===== src/rtl/lsu_pkg.sv =====
// Shared types and constants for the load/store unit Wishbone master.
package lsu_pkg;

  typedef enum logic [1:0] {
    SZ_B = 2'b00,
    SZ_H = 2'b01,
    SZ_W = 2'b10,
    SZ_D = 2'b11
  } size_e;

  typedef enum logic [1:0] {
    ST_IDLE = 2'b00,
    ST_REQ  = 2'b01,
    ST_WAIT = 2'b10,
    ST_RESP = 2'b11
  } state_e;

  localparam logic [7:0] MASK_B = 8'h01;
  localparam logic [7:0] MASK_H = 8'h03;
  localparam logic [7:0] MASK_W = 8'h0F;
  localparam logic [7:0] MASK_D = 8'hFF;

  function automatic logic [7:0] size_mask(input logic [1:0] size);
    case (size_e'(size))
      SZ_B:    size_mask = MASK_B;
      SZ_H:    size_mask = MASK_H;
      SZ_W:    size_mask = MASK_W;
      default: size_mask = MASK_D;
    endcase
  endfunction

endpackage


===== src/rtl/lsu_wb_align.sv =====
// Byte-lane steering: WRITE=1 shifts data up to its lane, WRITE=0 shifts the
// addressed lane down and sign- or zero-extends it to the full bus width.
module lsu_wb_align
  import lsu_pkg::*;
#(
  parameter int DATA_W = 32,
  parameter bit WRITE  = 1'b0
) (
  input  logic [1:0]                     size,
  input  logic                           is_unsigned,
  input  logic [$clog2(DATA_W/8)-1:0]    offset,
  input  logic [DATA_W-1:0]              data_in,
  output logic [DATA_W-1:0]              data_out
);

  logic [DATA_W-1:0] shifted;
  logic [DATA_W-1:0] lane_mask;
  logic [DATA_W-1:0] extended;
  logic              sign_bit;

  always_comb begin
    if (WRITE) begin
      shifted = data_in << {offset, 3'b000};
    end else begin
      shifted = data_in >> {offset, 3'b000};
    end

    sign_bit  = 1'b0;
    lane_mask = '1;
    case (size_e'(size))
      SZ_B: begin
        sign_bit  = ~is_unsigned & shifted[7];
        lane_mask = DATA_W'(8'hFF);
      end
      SZ_H: begin
        sign_bit  = ~is_unsigned & shifted[15];
        lane_mask = DATA_W'(16'hFFFF);
      end
      SZ_W: begin
        sign_bit  = ~is_unsigned & shifted[31];
        lane_mask = DATA_W'(32'hFFFF_FFFF);
      end
      default: begin
        sign_bit  = 1'b0;
        lane_mask = '1;
      end
    endcase

    extended = (shifted & lane_mask) | ({DATA_W{sign_bit}} & ~lane_mask);
    data_out = WRITE ? shifted : extended;
  end

endmodule


===== src/rtl/lsu_wb_master.sv =====
// Single-outstanding LSU to Wishbone B4 pipelined master, all outputs registered.
// Optional bus-cycle timeout is enabled by defining LSU_WB_TIMEOUT_EN.
module lsu_wb_master
  import lsu_pkg::*;
#(
  parameter int ADDR_W      = 32,
  parameter int DATA_W      = 32,
  parameter int TIMEOUT_CYC = 255
) (
  input  logic                clk,
  input  logic                rst_n,
  input  logic                req_valid,
  output logic                req_ready,
  input  logic                req_we,
  input  logic [1:0]          req_size,
  input  logic                req_unsigned,
  input  logic [ADDR_W-1:0]   req_addr,
  input  logic [DATA_W-1:0]   req_wdata,
  output logic                resp_valid,
  output logic                resp_err,
  output logic [DATA_W-1:0]   resp_rdata,
  output logic                wb_cyc_o,
  output logic                wb_stb_o,
  output logic                wb_we_o,
  output logic [ADDR_W-1:0]   wb_adr_o,
  output logic [DATA_W-1:0]   wb_dat_o,
  output logic [DATA_W/8-1:0] wb_sel_o,
  input  logic [DATA_W-1:0]   wb_dat_i,
  input  logic                wb_ack_i,
  input  logic                wb_err_i,
  input  logic                wb_stall_i
);

  localparam int SEL_W = DATA_W / 8;
  localparam int OFF_W = $clog2(SEL_W);

  state_e              state_reg, state_next;
  logic                req_ready_reg, req_ready_next;
  logic                resp_valid_reg, resp_valid_next;
  logic                resp_err_reg, resp_err_next;
  logic [DATA_W-1:0]   resp_rdata_reg, resp_rdata_next;
  logic                cyc_reg, cyc_next;
  logic                stb_reg, stb_next;
  logic                we_reg, we_next;
  logic [ADDR_W-1:0]   adr_reg, adr_next;
  logic [DATA_W-1:0]   dat_reg, dat_next;
  logic [SEL_W-1:0]    sel_reg, sel_next;
  logic [1:0]          size_reg, size_next;
  logic                uns_reg, uns_next;
  logic [OFF_W-1:0]    off_reg, off_next;

  logic                misaligned;
  logic                illegal;
  logic [7:0]          sel_full;
  logic [DATA_W-1:0]   wr_lane;
  logic [DATA_W-1:0]   rd_lane;
  logic                tmo_hit;

  lsu_wb_align #(.DATA_W(DATA_W), .WRITE(1'b1)) u_align_wr (
    .size        (req_size),
    .is_unsigned (req_unsigned),
    .offset      (req_addr[OFF_W-1:0]),
    .data_in     (req_wdata),
    .data_out    (wr_lane)
  );

  lsu_wb_align #(.DATA_W(DATA_W), .WRITE(1'b0)) u_align_rd (
    .size        (size_reg),
    .is_unsigned (uns_reg),
    .offset      (off_reg),
    .data_in     (wb_dat_i),
    .data_out    (rd_lane)
  );

  always_comb begin
    case (size_e'(req_size))
      SZ_B:    misaligned = 1'b0;
      SZ_H:    misaligned = req_addr[0];
      SZ_W:    misaligned = |req_addr[1:0];
      default: misaligned = |req_addr[2:0];
    endcase
    illegal  = misaligned || ((req_size == SZ_D) && (DATA_W == 32));
    sel_full = size_mask(req_size) << req_addr[OFF_W-1:0];
  end

`ifdef LSU_WB_TIMEOUT_EN
  localparam int CNT_W = $clog2(TIMEOUT_CYC + 1);
  logic [CNT_W-1:0] tmo_cnt_reg;

  always_ff @(posedge clk) begin
    if (!rst_n) begin
      tmo_cnt_reg <= '0;
    end else if (state_reg == ST_IDLE && state_next == ST_REQ) begin
      tmo_cnt_reg <= '0;
    end else if (state_reg == ST_REQ || state_reg == ST_WAIT) begin
      tmo_cnt_reg <= tmo_cnt_reg + 1'b1;
    end
  end

  // Counter holds k-1 during the k-th bus cycle, so this fires on the last allowed one.
  assign tmo_hit = (tmo_cnt_reg == CNT_W'(TIMEOUT_CYC - 1));
`else
  assign tmo_hit = 1'b0;
`endif

  always_comb begin
    state_next      = state_reg;
    cyc_next        = cyc_reg;
    stb_next        = stb_reg;
    we_next         = we_reg;
    adr_next        = adr_reg;
    dat_next        = dat_reg;
    sel_next        = sel_reg;
    size_next       = size_reg;
    uns_next        = uns_reg;
    off_next        = off_reg;
    resp_valid_next = 1'b0;
    resp_err_next   = 1'b0;
    resp_rdata_next = '0;

    case (state_reg)
      ST_IDLE: begin
        if (req_valid) begin
          size_next = req_size;
          uns_next  = req_unsigned;
          off_next  = req_addr[OFF_W-1:0];
          if (illegal) begin
            state_next      = ST_RESP;
            resp_valid_next = 1'b1;
            resp_err_next   = 1'b1;
          end else begin
            state_next = ST_REQ;
            cyc_next   = 1'b1;
            stb_next   = 1'b1;
            we_next    = req_we;
            adr_next   = {req_addr[ADDR_W-1:OFF_W], {OFF_W{1'b0}}};
            dat_next   = wr_lane;
            sel_next   = sel_full[SEL_W-1:0];
          end
        end
      end
      ST_REQ: begin
        if (tmo_hit) begin
          state_next      = ST_RESP;
          resp_valid_next = 1'b1;
          resp_err_next   = 1'b1;
        end else if (!wb_stall_i) begin
          state_next = ST_WAIT;
          stb_next   = 1'b0;
        end
      end
      ST_WAIT: begin
        if (wb_err_i || tmo_hit) begin
          state_next      = ST_RESP;
          resp_valid_next = 1'b1;
          resp_err_next   = 1'b1;
        end else if (wb_ack_i) begin
          state_next      = ST_RESP;
          resp_valid_next = 1'b1;
          resp_rdata_next = we_reg ? '0 : rd_lane;
        end
      end
      default: begin
        state_next = ST_IDLE;
      end
    endcase

    // Any transition into RESP from a bus cycle releases the bus entirely.
    if (state_next == ST_RESP && state_reg != ST_IDLE) begin
      cyc_next = 1'b0;
      stb_next = 1'b0;
      we_next  = 1'b0;
      adr_next = '0;
      dat_next = '0;
      sel_next = '0;
    end

    req_ready_next = (state_next == ST_IDLE);
  end

  always_ff @(posedge clk) begin
    if (!rst_n) begin
      state_reg      <= ST_IDLE;
      req_ready_reg  <= 1'b1;
      resp_valid_reg <= 1'b0;
      resp_err_reg   <= 1'b0;
      resp_rdata_reg <= '0;
      cyc_reg        <= 1'b0;
      stb_reg        <= 1'b0;
      we_reg         <= 1'b0;
      adr_reg        <= '0;
      dat_reg        <= '0;
      sel_reg        <= '0;
      size_reg       <= '0;
      uns_reg        <= 1'b0;
      off_reg        <= '0;
    end else begin
      state_reg      <= state_next;
      req_ready_reg  <= req_ready_next;
      resp_valid_reg <= resp_valid_next;
      resp_err_reg   <= resp_err_next;
      resp_rdata_reg <= resp_rdata_next;
      cyc_reg        <= cyc_next;
      stb_reg        <= stb_next;
      we_reg         <= we_next;
      adr_reg        <= adr_next;
      dat_reg        <= dat_next;
      sel_reg        <= sel_next;
      size_reg       <= size_next;
      uns_reg        <= uns_next;
      off_reg        <= off_next;
    end
  end

  assign req_ready  = req_ready_reg;
  assign resp_valid = resp_valid_reg;
  assign resp_err   = resp_err_reg;
  assign resp_rdata = resp_rdata_reg;
  assign wb_cyc_o   = cyc_reg;
  assign wb_stb_o   = stb_reg;
  assign wb_we_o    = we_reg;
  assign wb_adr_o   = adr_reg;
  assign wb_dat_o   = dat_reg;
  assign wb_sel_o   = sel_reg;

endmodule


===== config.mk =====
export PLATFORM = asap7
export DESIGN_NAME = lsu_wb_master
export DESIGN_NICKNAME = d
export VERILOG_FILES = /design/src/rtl/lsu_pkg.sv /design/src/rtl/lsu_wb_align.sv /design/src/rtl/lsu_wb_master.sv
export SDC_FILE = /design/constraint.sdc
export NUM_CORES = 1
export LEC_CHECK = 0
export BUFFER_PORTS_ARGS = -buffer_cell BUFx2_ASAP7_75t_R
export CORE_ASPECT_RATIO = 1.75
export CORE_MARGIN = 3
export CORE_UTILIZATION = 52
export CORNER = TC
export DETAILED_ROUTE_END_ITERATION = 10
export PLACE_DENSITY = 0.82
export SETUP_SLACK_MARGIN = 2.0
export SLEW_MARGIN = 30
export SYNTH_ARGS = -nofsm -noshare
export SYNTH_HDL_FRONTEND = slang
export SYNTH_HIERARCHICAL = 1
export SYNTH_MINIMUM_KEEP_SIZE = 0
export SYNTH_SLANG_ARGS = --single-unit

===== constraint.sdc =====
# times in ps, capacitances in fF
create_clock -name clk -period 370 [get_ports clk]
set_input_delay 74 -clock clk [delete_from_list [all_inputs] [get_ports clk]]
set_output_delay 74 -clock clk [all_outputs]
set_load 1 [all_outputs]

==> impl_results.md, run 1 <==
* Status: finished clean
* CP bufs+invs at 3
* Critical path, cell by cell: INVx1 > INVx2 > BUFx3 > NAND2x1 > OA222x2 > NOR2x1 > AND2x2
* Fmax achieved at 3270 MHz
* Primary FF master, synth: DFFHQNx1
* Top cells by area, synth: DFFHQNx1, OA211x2, AND2x2
* Drt wl/cell at 2.32 um
* Final Slew Violations at 0
* Area Growth Syn to Fin at 21.1%
* DR vias/cell at approximately 6.3
* Die Area at 352 um2
* Setup TNS at 0 ps
* Placement Cell Area at between 90 and 100 um2
* Routed WL at 2290 um
* Max FO, Critical Path at 21
* Critical Path RT at 437 ps
* Dpl hpwl at 1910 um
* Largest net degree at the start of global routing at 69
* Critical Path AT at 372 ps
* Slew HR at 67.2%
* Sequential fraction of the synthesis area at 39.1%
* Cell with the most instances after synthesis: INVx1
* Kind of critical path: reg2reg
* Cts bufs inserted at 9
* Synth cell types at 30
* Proportion of layout cells with a drive suffix above 1 at 60.4%
* Layout Cells excl Fill at 987
* CTS tree: done
* H-tree Lvls at 3
* Tmin final at 306 ps
* Total of warnings raised by yosys at 34
* Via Count at 6240
* Final instance area at roughly 100 um2
* DIE WIDTH at roughly 16 um
* CTS Sinks at 111
* Final GP Congestion at 0.546
* I/O Buffers at 209
* Total Routing Usage GR at 7.56%
* Drt pass-1 iters at 4
* Hold Slack at 34.2 ps
* Post-synth top area share at roughly two fifths
* First-pass GRT wire length at between 3000 and 4000 um
* Fraction of registers with async set or reset after synthesis at 0%
* Pleak at 94.8 nW
* Final ANT Viol Nets at 0
* Clock buffer depth at 2
* Core Box Area at 154 um2
* Slowest stage delay, CP at 61 ps
* Post-Synthesis Cell Area at 82.7 um2
* CP Capture Type: flip-flop
* Yosys reg bits at 111
* Nets at ~970
* DRC at 0
* Starting DRT DRC Count at 194
* Hold Crit Class: in2reg
* Setup Fix Bufs, Post-CTS at 0
* Root Driver: BUFx4
* Power per cell area at around 8300 nW/um2
* Final Setup Violations at 0
* Pwr Total at 830 uW
* Initial Utilization at between 50% and 60%
* N_diodes at 0
* RSZ-0062 raised after global routing: no
* Clock Pin Slew Worst Setup and Hold Paths at 33 ps
* Reported max-cap violation count at 0
* Family with the most delay on the worst path: buffers and inverters
* Worst path slowest cell: DFFHQNx1
* Synth Area per Inst at 0.122 um2
* Final hold viol count at 0
* Vias in the first global route at 5956
* Mapped Cells at slightly below 700
* Final Cycle Share at 82.7%
* Startpoint class of the critical path: flip-flop
* Die Y at 22.7 um
* Synth cell count leaders: INVx1, DFFHQNx1, AND2x2, OA211x2, OR2x2
* Core Rows at 60
* Max VDD drop at 2530 uV
* Dpl cells at 971
* Clock Latency Late Sink at 67 ps
* Clock Skew at 5.07 ps
* Hold buffers post-CTS at 0
* Ports at 212
* Top cell type by total area after synthesis: DFFHQNx1
* Pin slew with the least headroom to its limit at 105 ps
* CTS resizes at 0
* Grt ovf at 0
area by class of cell:
cell class	instances	area [um2]
Clock buffer	10	1.04
Fill cell	864	53.8
Sequential cell	111	32.4
Tie cell	2	0.0875
Multi-Input combinational cell	386	39.7
Timing Repair Buffer	221	16.4
Clock inverter	6	1.25
Inverter	131	5.83
Tap cell	120	3.50
final timing paths:
check,start,slack [ps],end,cells after the start
max,off_reg[1],64,resp_rdata[9],7
min,req_unsigned,34,uns_reg,2
max reg2reg,off_reg[1],64,resp_rdata[9],7
min reg2reg,wb_cyc_o,68,wb_cyc_o,2
cell families after synthesis:
family	synth area share, %
other	0.0529
AND/OR/NAND/NOR	20.9
AO/OA/AOI/OAI	27.0
buffers and inverters	12.8
flip-flops	39.1
layout by cell type (no fill, tap or decap):
cell            n
AND2x2         94
AND3x1          5
AND4x1          1
AND5x1          1
AO211x2         8
AO21x1         45
AO21x2          1
AO22x2          8
AOI211x1        3
AOI21x1        18
BUFx2         209
BUFx3          10
BUFx4           9
BUFx4f          1
BUFx6f          2
CKINVDCx5p33    1
CKINVDCx8       2
DFFHQNx1      111
INVx1         126
INVx2           3
INVx3           3
INVx5           1
INVx6           1
NAND2x1        16
NAND3x1         1
NOR2x1          9
NOR2x2          1
OA211x2        84
OA21x2         15
OA222x2         7
OAI21x1         1
OR2x2          64
OR3x1           4
TIELOx1         2
through the flow:
| stage | util (%) | setup slack [ps] |
|---|---|---|
| global route | 65.1 | 54.5 |
| global placement | 63.6 | 64.7 |
| detailed placement | 63.6 | 64.7 |
| finish | 65.1 | 64.1 |
| CTS | 65.1 | 68.8 |
| floorplan | - | 75.6 |
routing by layer:
layer  GRT usage (%)  up-vias  routed length (um)
M7                 0        -                   0
M5              3.76        0                 187
M1                 -     2551                   -
M2              12.4     3196                 674
M3              14.8      396                1020
M6                 0        0                   0
M4              6.47       97                 399
where the power goes:
group | internal [mW] | leakage, nW | switching (mW)
registers | 0.390 | 24.6 | 0.00944
clock network | 0.0617 | 2.13 | 0.130
logic | 0.124 | 68.0 | 0.115
worst register-to-register path, stage by stage (launching register included):
cell	delay [ps]
DFFHQNx1	61
INVx1	43
INVx2	31
BUFx3	46
NAND2x1	47
OA222x2	45
NOR2x1	10
AND2x2	22
Note: power is estimated with default switching activity, not from simulation.
==> inputs of run 2 (changes only) <==
==> constraint.sdc (replaced) <==
# times in ps, capacitances in fF
create_clock -name clk -period 310 [get_ports clk]
set_input_delay 62 -clock clk [delete_from_list [all_inputs] [get_ports clk]]
set_output_delay 62 -clock clk [all_outputs]
set_load 1 [all_outputs]
==> run 2 against run 1 <==
Effect of this change: routed wire length is 0.31% higher; flip-flop and latch count stayed put; count of clock-buffer cells in the layout is 2 higher; global-route usage hardly changed; first-iteration DRC count is 1.0% lower; sequential share of layout area is 0.094 points lower; worst setup slack worse by 47 ps; non-clock buffer count is 2 higher; maximum frequency is 4.3% higher; largest power group unchanged; worst hold slack worse by 12 ps; clock skew is 0.19 ps lower; highest routed layer unchanged; sequential power is 20% higher.
==> impl_results.md, run 2 (synthesized netlist as in run 1, its figures left out) <==
* Pleak at 96.2 nW
* Pwr Total at 1.04 mW
* Max FO, Critical Path at 24
* DRC at 0
* Clock Pin Slew Worst Setup and Hold Paths at 33 ps
* Worst path slowest cell: DFFHQNx1
* Hold Crit Class: in2reg
* Startpoint class of the critical path: flip-flop
* Hold path start: req_unsigned
* Dpl hpwl at 1920 um
* Routed WL at 2290 um
* Status: finished clean
* Starting DRT DRC Count at 192
* RSZ-0062 raised after global routing: no
* Final instance area at 100 um2
* Commonest non-fill, non-tap cell in the layout: BUFx2
* Core Rows at 60
* Layout Cells excl Fill at 989
* Clock buffer depth at 2
* Reported max-cap violation count at 0
* Initial Utilization at 53.7%
* Dpl cells at 973
* Cells on Worst Hold Path at 2
* Final-layout fill cell count at 883
* Hold Slack at 22.3 ps
* CTS Sinks at between 100 and 150
* Cts bufs inserted at 9
* Grt ovf at 0
* I/O Buffers at 209
* Drt wl/cell at 2.32 um
* Worst flop-to-flop path startpoint: off_reg[1]
* Clock Skew at 4.88 ps
* Area Growth Syn to Fin at 21.5%
* Core Box Area at about 150 um2
* Most frequent cells in the layout: BUFx2, INVx1, DFFHQNx1
* R2R depth at 7
* Die Area at 352 um2
* Slowest stage delay, CP at between 60 and 70 ps
* Slew HR at 73.2%
* Placement Cell Area at between 90 and 100 um2
* H-tree Lvls at 3
* Die Y at 22.7 um
* Critical Path AT at around 360 ps
* Critical path, cell by cell: INVx1 > INVx2 > BUFx3 > NAND2x1 > OA222x2 > NOR2x1 > AND2x2
* Total Routing Usage GR at 7.57%
* Reg2reg setup slack at between 15 and 20 ps
* Pin slew with the least headroom to its limit at 85.9 ps
* Largest net degree at the start of global routing at 69
* Critical Path Start: off_reg[1]
* Setup TNS at 0 ps
* Via Count at 6250
* N_diodes at 0
* CP Capture Type: flip-flop
* Final ANT Viol Nets at 0
* Final Cycle Share at a little over nine tenths
* Reg-to-reg endpoint: resp_rdata[13]
* Root Driver: BUFx4
* Drt pass-1 iters at 4
* DR vias/cell at 6.32
* Core Util, Final at 65.2%
* CTS resizes at 0
* Fmax achieved at 3410 MHz
* DIE WIDTH at between 15 and 20 um
* Hold buffers post-CTS at 0
* Power per cell area at 10400 nW/um2
* Final hold viol count at 0
* Vias in the first global route at 6051
* Critical Path RT at approximately 380 ps
* Tmin final at 293 ps
* CTS tree: done
* Ports at roughly 210
* Hold path endpoint: uns_reg
* Proportion of layout cells with a drive suffix above 1 at 60.5%
* Final Setup Violations at 0
* Kind of critical path: reg2reg
* Setup WS pre-CTS at 20.7 ps
* First-pass GRT wire length at about 3300 um
* Nets at 970
* Clock Latency Late Sink at 67 ps
* Setup Fix Bufs, Post-CTS at 0
* Worst setup margin at 16.8 ps
* Final GP Congestion at 0.560
* Max VDD drop at 3710 uV
* Final Slew Violations at 0
## run 2: power breakdown
part	switching [mW]	internal [mW]
Sequential	0.0112	0.465
Combinational	0.137	0.149
Clock	0.151	0.130
Total	0.299	0.744
## run 2: final cells by class
type	instances	area (um2)	area share, %
clock buffers	12	1.87	1.86
clock inverters	4	0.481	0.479
inverters	131	5.83	5.81
multi-input cells	386	39.7	39.5
flip-flops and latches	111	32.4	32.2
well taps	120	3.50	3.48
tie cells	2	0.0875	0.0871
repair buffers	223	16.6	16.6
## run 2: worst max path at each step
| stage | endpoint | slack (ps) | cells past startpoint |
|---|---|---|---|
| floorplan | resp_rdata[24] | 16 | 10 |
| global placement | resp_rdata[10] | 25 | 7 |
| detailed placement | resp_rdata[13] | 21 | 7 |
| CTS | resp_rdata[13] | 19 | 7 |
| global route | resp_rdata[13] | 6 | 7 |
| finish | resp_rdata[13] | 17 | 7 |
## run 2: layer usage
| metal | up-vias | global-route usage [%] | routed length (um) |
|---|---|---|---|
| M4 | 109 | 6.48 | 402 |
| M1 | 2555 | - | - |
| M2 | 3181 | 12.5 | 671 |
| M5 | 0 | 3.98 | 204 |
| M6 | 0 | 0 | 0 |
| M3 | 405 | 14.6 | 1010 |
| M7 | - | 0 | 0 |
## run 2: worst max-delay path: cells and delay by family, from the launching register on
family,cells,cell delay [ps]
compound gates,1,44
buf+inv,3,107
flops,1,60
simple gates,3,76
==> inputs of run 3 (changes only) <==
--- a/config.mk
+++ b/config.mk
@@ -11,7 +11,7 @@
 export CORE_UTILIZATION = 52
 export CORNER = TC
 export DETAILED_ROUTE_END_ITERATION = 10
-export PLACE_DENSITY = 0.82
+export PLACE_DENSITY = 0.85
 export SETUP_SLACK_MARGIN = 2.0
 export SLEW_MARGIN = 30
 export SYNTH_ARGS = -nofsm -noshare
==> run 3 against run 2 <==
Effect of this change: maximum frequency grew 2.6%; flip-flop and latch count is the same; core utilization grew 0.14 points; worst hold slack gained 0.14 ps; routed wire length shrank 0.70%.
==> impl_results.md, run 3 (synthesized netlist as in run 1, its figures left out) <==
* Switching share of total power at 29.5%
* Final Setup Violations at 0
* Clock power share at 26.0%
* Final Cycle Share at 92.2%
* Routed WL at 2280 um
* Dpl hpwl at 1910 um
* First-pass GRT wire length at 3280 um
* Proportion of layout cells with a drive suffix above 1 at 60.6%
* Internal power at 727 uW
* Clock Latency Late Sink at about 67 ps
* Critical Path AT at roughly 340 ps
* Root Driver: BUFx4
* Psw at 305 uW
* Total Routing Usage GR at 7.46%
* Clock Skew at 4.95 ps
* Flop pwr share at 46.1%
* CTS Sinks at approximately 110
* CP Capture Type: flip-flop
* Initial Utilization at 53.7%
* Tmin final at 286 ps
* Most frequent cells in the layout: BUFx2, INVx1, DFFHQNx1
* Nets at 971
* Slew HR at 71.8%
* Max VDD drop at 3650 uV
* Startpoint class of the critical path: flip-flop
* Clock Pin Slew Worst Setup and Hold Paths at 34 ps
* Hold Crit Class: in2reg
* Via Count at 6303
* Critical Path RT at 366 ps
* Ports at 212
* Placement Cell Area at 98.3 um2
* Cells on Worst Hold Path at 2
* Clock buffer depth at 2
* Area Growth Syn to Fin at 21.7%
* DR vias/cell at 6.37
* Final Slew Violations at 0
* Commonest non-fill, non-tap cell in the layout: BUFx2
* RSZ-0062 raised after global routing: no
* I/O Buffers at 209
* Vias in the first global route at 5981
* DIE WIDTH at 15.5 um
* Final hold viol count at 0
* Status: finished clean
* Pwr Total at 1.03 mW
* Core Rows at 60
* Final GP Congestion at 0.555
* Die Area at 352 um2
* N_diodes at 0
* Drt wl/cell at between 2 and 2.5 um
* Setup Fix Bufs, Post-CTS at 0
* Setup TNS at 0 ps
* Comb pwr share at 27.9%
* CTS resizes at 0
* Core Box Area at ~150 um2
* Kind of critical path: reg2reg
* Pleak at 96.4 nW
* Cts bufs inserted at 9
* Largest net degree at the start of global routing at 65
* CTS tree: done
* Die Y at roughly 23 um
* R2R depth at 5
* Final-layout fill cell count at 867
* Pin slew with the least headroom to its limit at 90.3 ps
* Reported max-cap violation count at 0
* Final ANT Viol Nets at 0
* Drt pass-1 iters at 4
* Grt ovf at 0
* Final instance area at 101 um2
* Starting DRT DRC Count at between 150 and 200
* Fmax achieved at 3500 MHz
* H-tree Lvls at 3
* Power per cell area at 10300 nW/um2
* Hold buffers post-CTS at 0
* Max FO, Critical Path at 46
* DRC at 0
-- run 3: cell count changes in the layout (fill, tap and decap cells not counted) --
cell,before,now
BUFx24,2,1
BUFx6f,1,3
BUFx2,210,209
CKINVDCx8,0,1
BUFx10,1,2
BUFx3,12,11
-- run 3: final cells by class --
class                           instances  area, um2  area share [%]
Tap cell                              120       3.50            3.48
Multi-Input combinational cell        386       39.7            39.4
Timing Repair Buffer                  224       16.8            16.7
Tie cell                                2     0.0875          0.0869
Clock inverter                          5      0.802           0.797
Sequential cell                       111       32.4            32.2
Clock buffer                           11       1.56            1.55
Inverter                              131       5.83            5.79
-- run 3: worst max-delay path, stage by stage (launching register included) --
cell and delay [ps]:
DFFHQNx1 82, NAND3x1 53, AO21x2 32, BUFx6f 26, OR2x2 34, OA211x2 26
-- run 3: path summary, 6_finish.rpt --
kind / slack (ps) / startpoint / end
hold / removal: 22 / req_unsigned / uns_reg
hold reg to reg: 69 / wb_cyc_o / wb_cyc_o
setup / recovery: 24 / state_reg[1] / wb_adr_o[13]
setup reg to reg: 24 / state_reg[1] / wb_adr_o[13]
-- run 3: power by group through the flow --
stage                     sequential, mW  combinational [mW]  clock [mW]
after detailed placement           0.495               0.289           0
after global routing               0.477               0.303       0.282
after CTS                          0.476               0.290       0.271
after global placement             0.495               0.288           0
final                              0.476               0.289       0.268
after floorplan                    0.493               0.225           0
-- run 3: metrics by stage --
| stage | utilization [%] | hold slack (ps) | instances | setup slack (ps) |
|---|---|---|---|---|
| finish | 65.4 | 22.5 | 990 | 24.2 |
| global route | 65.4 | 17.8 | 990 | 16.6 |
| CTS | 65.4 | 20.1 | 990 | 29.1 |
| detailed placement | 63.9 | 69.3 | 974 | 32.2 |
| global placement | 63.9 | 68.2 | 974 | 31.7 |
| floorplan | - | 69.5 | 679 | 15.6 |
-- run 3: metal layers --
layer	part of all wire, %	up-vias	GRT usage, %	wire length, um
M1	-	2557	-	-
M2	29	3226	12.1	653
M3	45	400	14.5	1010
M4	19	118	6.92	429
M5	7.8	2	3.40	178
M6	0	0	0	0
M7	0	-	0	0
